<file path="src/rtl/arb_mux.sv">
// arb_mux -- N-input arbiter feeding a single registered valid/ready output stage.
//
// Ports
//   clk        sole clock, rising edge
//   rst        synchronous active-high reset
//   in_data    NUM_INPUTS packed words, channel k at [k*DATA_WIDTH +: DATA_WIDTH]
//   in_valid   per-channel valid
//   in_ready   per-channel ready, combinational, one-hot or zero
//   out_data   registered data of the granted channel
//   out_valid  registered output valid
//   out_ready  downstream ready
//   out_sel    registered index of the channel that supplied out_data
//
// ARB_MODE 0: fixed priority, lowest index wins.
// ARB_MODE 1: round-robin, scan upward from ptr and wrap.

// Per-channel slice: flags requests at or above the round-robin pointer and
// decodes this channel's ready from the shared winner index.
module arb_mux_lane #(
   parameter int IDX   = 0,
   parameter int SEL_W = 1
) (
   input  logic             valid,
   input  logic [SEL_W-1:0] ptr,
   input  logic [SEL_W-1:0] win,
   input  logic             grant,
   output logic             hi_req,
   output logic             ready
);
   localparam logic [SEL_W-1:0] ME = SEL_W'(IDX);

   assign hi_req = valid && (ME >= ptr);
   assign ready  = grant && (win == ME);
endmodule

module arb_mux #(
   parameter int NUM_INPUTS = 4,
   parameter int DATA_WIDTH = 8,
   parameter int ARB_MODE   = 1
) (
   input  logic                             clk,
   input  logic                             rst,
   input  logic [NUM_INPUTS*DATA_WIDTH-1:0] in_data,
   input  logic [NUM_INPUTS-1:0]            in_valid,
   output logic [NUM_INPUTS-1:0]            in_ready,
   output logic [DATA_WIDTH-1:0]            out_data,
   output logic                             out_valid,
   input  logic                             out_ready,
   output logic [((NUM_INPUTS > 1) ? $clog2(NUM_INPUTS) : 1)-1:0] out_sel
);
   localparam int SEL_W = (NUM_INPUTS > 1) ? $clog2(NUM_INPUTS) : 1;
   localparam logic [SEL_W-1:0] LAST = SEL_W'(NUM_INPUTS - 1);

   logic [NUM_INPUTS-1:0][DATA_WIDTH-1:0] lane_data;
   logic [NUM_INPUTS-1:0]                 hi_req;
   logic [SEL_W-1:0]                      ptr;
   logic [SEL_W-1:0]                      lo_idx, hi_idx, win;
   logic                                  lo_any, hi_any;
   logic                                  load, grant;

   genvar k;
   generate
      for (k = 0; k < NUM_INPUTS; k++) begin : g_lane
         assign lane_data[k] = in_data[k*DATA_WIDTH +: DATA_WIDTH];
         arb_mux_lane #(.IDX(k), .SEL_W(SEL_W)) u_lane (
            .valid  (in_valid[k]),
            .ptr    (ptr),
            .win    (win),
            .grant  (grant),
            .hi_req (hi_req[k]),
            .ready  (in_ready[k])
         );
      end
   endgenerate

   // Two priority scans: lowest valid overall, and lowest valid at/above ptr.
   // Round-robin takes the upper scan when it hits, otherwise wraps to the
   // lower one; fixed priority always uses the lower one.
   always_comb begin
      lo_idx = '0;
      lo_any = 1'b0;
      hi_idx = '0;
      hi_any = 1'b0;
      for (int i = NUM_INPUTS - 1; i >= 0; i--) begin
         if (in_valid[i]) begin
            lo_idx = SEL_W'(i);
            lo_any = 1'b1;
         end
         if (hi_req[i]) begin
            hi_idx = SEL_W'(i);
            hi_any = 1'b1;
         end
      end
      win = (ARB_MODE == 1 && hi_any) ? hi_idx : lo_idx;
   end

   assign load  = !out_valid || out_ready;
   assign grant = load && !rst && lo_any;

   always_ff @(posedge clk) begin
      if (rst) begin
         out_valid <= 1'b0;
         out_data  <= '0;
         out_sel   <= '0;
         ptr       <= '0;
      end else if (load) begin
         if (lo_any) begin
            out_data  <= lane_data[win];
            out_sel   <= win;
            out_valid <= 1'b1;
            // Explicit wrap keeps ptr below NUM_INPUTS for non-power-of-2 sizes.
            if (ARB_MODE == 1) ptr <= (win == LAST) ? '0 : win + 1'b1;
         end else begin
            out_valid <= 1'b0;
         end
      end
   end
endmodule

</file>
<file path="config.mk">
export PLATFORM = ihp-sg13g2
export DESIGN_NAME = arb_mux
export DESIGN_NICKNAME = d
export VERILOG_FILES = /design/src/rtl/arb_mux.sv
export SDC_FILE = /design/constraint.sdc
export NUM_CORES = 1
export LEC_CHECK = 0
export ABC_AREA = 1
export BUFFER_PORTS_ARGS = -buffer_cell sg13g2_buf_2
export CAP_MARGIN = 25
export CORE_AREA = 18 18 81 84
export DETAILED_ROUTE_END_ITERATION = 10
export DIE_AREA = 0 0 99 102
export GPL_TIMING_DRIVEN = 0
export HOLD_SLACK_MARGIN = 0.03
export PLACE_DENSITY = 0.82
export SYNTH_ARGS = -nofsm -noshare
export SYNTH_HDL_FRONTEND = slang
export SYNTH_HIERARCHICAL = 1
export SYNTH_SLANG_ARGS = --single-unit
</file>
<file path="constraint.sdc">
create_clock -name clk -period 2.5 [get_ports clk]
set_clock_uncertainty 0.1 [all_clocks]
set_input_delay 0.375 -clock clk [delete_from_list [all_inputs] [get_ports clk]]
set_output_delay 0.375 -clock clk [all_outputs]
set_load 0.05 [all_outputs]
</file>
### Word level (Yosys, flattened, before mapping)

Cells that the tools add are included.

| cells by class | value |
|---|---|
| muxes and demuxes | 19 |
| $lt $le $gt $ge | 4 |
| equal/unequal tests | 3 |
| reduce and logical (&&, ||, !) cells | 14 |
| $add $sub $neg | 1 |

Operators by type and width:

| operator | number |
|---|---|
| two-way mux 2 bit | 9 |
| binary-select mux 8 bit (select 2 bit) | 1 |
| logical AND 1 bit | 9 |
| two-way mux 1 bit | 8 |
| two-way mux 8 bit | 1 |
| equality test 2 bit (second input constant) | 2 |
| >= comparator 1 x 2 -> 1 bit (first input constant) | 2 |
| less-than comparator 2 x 3 -> 1 bit (second input constant) | 1 |
| adder 2 x 1 -> 2 bit (second input constant) | 1 |
| equality test 2 x 1 -> 1 bit (second input constant) | 1 |
| >= comparator 2 bit (first input constant) | 1 |
| zero test 1 bit | 2 |
| zero test 2 bit | 1 |
| AND reduction 2 bit | 1 |
| logical OR 1 bit | 1 |

| word-level totals | value |
|---|---|
| word-level logic and storage cells | 45 |
| input bits | 39 |
| output and inout port bits | 15 |
| bits in registers | 13 |

### Longest topological paths before layout

| depth | value |
|---|---|
| word-level depth | 8 |
| depth in mapped cells | 13 |
| depth with buffers taken out | 12 |

### Cells and area by module

The synthesis kept the hierarchy.

By module, submodules not included:

| module | sequential area each (um^2) | times used | area an instance (um^2) | cells each |
|---|---|---|---|---|
| arb_mux | 636.9 | 1 | 1,765.4 | 134 |
| arb_mux_lane at g_lane[0].u_lane | 0.0 | 1 | 47.2 | 4 |
| arb_mux_lane at g_lane[2].u_lane | 0.0 | 1 | 41.7 | 4 |
| arb_mux_lane at g_lane[1].u_lane | 0.0 | 1 | 36.3 | 4 |
| arb_mux_lane at g_lane[3].u_lane | 0.0 | 1 | 30.8 | 3 |

### Least setup slack after synthesis

OpenSTA, ideal clock, no wires.

| timing path | value |
|---|---|
| kind | input port to output port |
| from | input in_valid[2] |
| to | output in_ready[0] |
| path slack | 0.823 ns |
| data required time | 2.025 ns |
| stages | 8 |
| path buffers | 2 |
| data arrival time | 1.202 ns |
| cells stage by stage | inv_1 > a21oi_2 > nor2_1 > o21ai_1 > buf_4 > nand2_2 > buf_8 > nor3_2 |

| on the way | value |
|---|---|
| longest elaborated chain between the ends | 7 |
| elaborated cells between the ends (all ways) | 17 |
| those cells by class | 13 x mux; 4 x reduce/logical |

RTL lines:

| item | line | text |
|---|---|---|
| start, declared | 44 | `input logic [NUM_INPUTS-1:0] in_valid,` |
| logical AND 1 bit (*) | 32 | `assign hi_req = valid && (ME >= ptr);` |
| via hi_req[2] | 55 | `logic [NUM_INPUTS-1:0] hi_req;` |
| two-way mux 2 bit / two-way mux 1 bit (equally long branches) (3 in series) | 89 | `if (hi_req[i]) begin` |
| two-way mux 2 bit (*) | 94 | `win = (ARB_MODE == 1 && hi_any) ? hi_idx : lo_idx;` |
| via win[0] | 57 | `logic [SEL_W-1:0] lo_idx, hi_idx, win;` |
| zero test 2 bit (*) | 33 | `assign ready = grant && (win == ME);` |
| logical AND 1 bit (*) | 33 |  |
| end, declared | 45 | `output logic [NUM_INPUTS-1:0] in_ready,` |

Mark *: on every way through the listed nets, which the timed path passes. The rest lies on a longest branch.

### Final worst setup path

Ends and elaborated chain as after synthesis.

==> summary.md <==
| Metric | Value |
|---|---|
| Status | `complete, no violations` |
| Count of cells resized by post-cts repair | `0` |
| DR iter-0 viols | `69` |
| F_max | `472 MHz` |
| Clk slew on worst S/H paths | `0.07 ns` |
| Sequential share of power | `50.5%` |
| Maxcap violations | `0` |
| Worst Path Arrival | `1.65 ns` |
| Worst path bufs/invs | `7` |
| N_diodes | `0` |
| Worst-margin pin slew | `0.310 ns` |
| Top-area cell type share of the netlist area | `33.1%` |
| Busiest grt layer | `Metal2` |
| Netlist Area Pre-Place | `1920 um2` |
| Hpwl dp | `4080 um` |
| Vias in the first global route | `1179` |
| Die width | `99 um` |
| Num CTS Buffers | `3` |
| Primary FF master, synth | `dfrbpq_1` |
| Vias/cell | `5.17` |
| Required @ worst endpoint | `2.03 ns` |
| Skew-Pair Late Insertion Delay | `0.17 ns` |
| Setup CP Type | `primary input to output pin` |
| CP Launch Type | `primary input` |
| First-pass GRT wire length | `7280 um` |
| Metal4 usage | `0.282%` |
| Total congestion overflow | `0` |
| Final setup viols | `0` |
| Register area share after synthesis | `33.1%` |
| FF-to-FF End | `out_data[1]$_SDFFE_PP0P_` |
| Hold Vio Cnt, Final | `0` |
| Ranking of synthesized cells by area | `dfrbpq_1 (33%), nand3_1 (10%), nand2_1 (10%), nand2_2 (6.2%), nand2b_2 (3.8%)` |
| Core Box Area | `4010 um2` |
| Layout cell share with drive strength beyond 1 | `41.6%` |
| Routed WL | `4750 um` |
| Worst vdd ir | `4400 uV` |
| Total chip power | `0.648 mW` |
| Metal2 GRT Util | `16.7%` |
| CTS root buffer | `buf_2` |
| Flops & latches, synth | `13` |
| CTS sink cnt | `13` |
| Fin Setup TNS | `0 ns` |
| Syn Area/Cell | `12.9 um2` |
| Hold depth | `2` |
| Clock Tree Buf Depth | `2` |
| Top Ports | `54` |
| Pint | `0.441 mW` |
| Hold worst-path end | `out_valid$_SDFFE_PP0P_` |
| Initial core utilization | `47.9%` |
| Gr usage total | `6.54%` |
| 1st-pass router iterations | `4` |
| Crit-path cells | `buf_2, inv_1, a21oi_2, nor2_1, o21ai_1, buf_4, buf_1, nand2_2, buf_8, buf_1, nor3_2, buf_2` |
| Largest net degree at the start of global routing | `9` |
| Max-slew headroom | `87.6%` |
| Kind of cell adding the most delay to the critical path | `buffers and inverters` |
| Setup Fix Bufs, Post-CTS | `0` |
| NumNets Final | `266` |
| Hold_buf cts | `0` |
| Net Switching | `0.207 mW` |
| Die H | `102 um` |
| Routed Antenna Nets | `0` |
| I/O Buffers | `53` |
| R2R setup slack | `0.81 ns` |
| Worst-path maximum fanout | `8` |
| Unique masters post-synth | `26` |
| Tap cell count | `0` |
| Number of H-tree levels | `1` |
| Share of total power in the clock network | `10.5%` |
| CP max-delay cell | `buf_2` |
| Post-DR wirelength/cell | `21.0 um` |
| Site Rows | `17` |
| Logic pwr share | `39.0%` |
| Sw Ratio | `32.0%` |
| Slew Limit Fails | `0` |
| P_leak | `104 nW` |
| RSZ-0062 raised after global routing | `false` |
| Cell Pwr Density | `251 nW/um2` |
| Hold_sp | `out_valid$_SDFFE_PP0P_` |
| R2r startpoint | `ptr[1]$_SDFFE_PP0P_` |
| CTS tree | `done` |
| HP Class | `register to register` |
| Initial antenna violation count | `0` |
| Synth warn | `7` |
| Routability-driven placement congestion ratio | `0.568` |
| Crit share post-route | `84.8%` |
| CP max stage delay | `0.17 ns` |
| Max-fanout violation count | `0` |
| Post-Synthesis Cells | `149` |
| Detailed-route DRC error count | `0` |
| Count leader, synth | `nand2_1` |
| Synth top cells by count | `nand2_1 (27), nand3_1 (22), dfrbpq_1 (13)` |
| Layout area overhead | `34.3%` |
| Area leader, netlist | `dfrbpq_1` |
| Min cycle time layout | `2.12 ns` |
| Metal3 usage | `9.88%` |
| Full die area | `10100 um2` |
| Crit end category | `output pin` |
| Via count | `1169` |
| R2R cell count | `13` |
| Fillers | `225` |
[routing by layer]
layer / wire, um / vias to the layer above / part of all wire [%]
Metal5: 0 / - / 0
Metal2: 2530 / 495 / 53
Metal4: 188 / 0 / 4.0
Metal1: - / 631 / -
Metal3: 2040 / 43 / 43
[per-stage QoR]
stage	instance area, um2	setup slack (ns)	utilization, %	hold slack (ns)	instances
floorplan	2010	0.823	-	0.209	161
global placement	2490	0.721	62.1	0.207	214
detailed placement	2550	0.398	63.5	0.212	222
CTS	2580	0.390	64.3	0.233	226
global route	2580	0.296	64.3	0.254	226
finish	2580	0.379	64.3	0.227	226
[power by group through the flow]
stage | clock [mW] | sequential [mW] | combinational, mW
after floorplan | 0 | 0.373 | 0.134
after global routing | 0.0800 | 0.328 | 0.274
after global placement | 0 | 0.332 | 0.238
after detailed placement | 0 | 0.333 | 0.252
after CTS | 0.0717 | 0.327 | 0.253
final | 0.0681 | 0.327 | 0.253
[worst reg2reg max path: stages (launching register included)]
cell and delay (ns):
dfrbpq_1 0.24, a21oi_2 0.10, nor2_1 0.06, o21ai_1 0.10
buf_4 0.12, buf_1 0.16, nand2_2 0.12, buf_8 0.10
buf_1 0.22, nand2b_2 0.06, nand3_1 0.08, nand2_1 0.05
nand2_1 0.05, nand2_1 0.04
[layout by cell type (no fill, tap or decap), drive strengths merged]
| cell type | Yosys | routed |
|---|---|---|
| a21oi | 10 | 10 |
| a22oi | 1 | 1 |
| and2 | 1 | 1 |
| buf | 5 | 69 |
| dfrbpq | 13 | 13 |
| inv | 15 | 16 |
| nand2 | 38 | 38 |
| nand2b | 12 | 12 |
| nand3 | 22 | 22 |
| nand3b | 4 | 4 |
| nor2 | 11 | 11 |
| nor2b | 6 | 6 |
| nor3 | 3 | 3 |
| o21ai | 7 | 7 |
| tiehi | 1 | 13 |
[cell families after synthesis]
logic type	Yosys count	synth area share, %
flops	13	33.1
simple gates	97	47.7
other cells	1	0.378
buf+inv	20	9.35
compound gates	18	9.44
[sequential cells by signal, summed over array words and instances (netlist names)]
name and count:
out_data 8, out_sel 2, out_valid 1, ptr 2
[cell type report]
cell class	instances	area, um2	area share [%]
Sequential cell	13	637	24.7
Buffer	5	78.0	3.02
Inverter	15	102	3.94
Timing Repair Buffer	61	539	20.9
Tie cell	13	94.3	3.66
Multi-Input combinational cell	115	1100	42.5
Clock buffer	3	27.2	1.05
Clock inverter	1	5.44	0.211
[worst max path at each step]
stage	slack, ns	endpoint	depth (start not counted)	startpoint
4_1_cts	0.39	in_ready[0]	12	in_valid[2]
2_1_floorplan	0.82	in_ready[0]	8	in_valid[2]
6_report	0.38	in_ready[0]	12	in_valid[2]
3_5_place_dp	0.40	in_ready[0]	12	in_valid[2]
3_3_place_gp	0.72	in_ready[0]	10	in_valid[2]
5_1_grt	0.30	in_ready[0]	12	in_valid[2]
(Power assumes the default switching activity.)
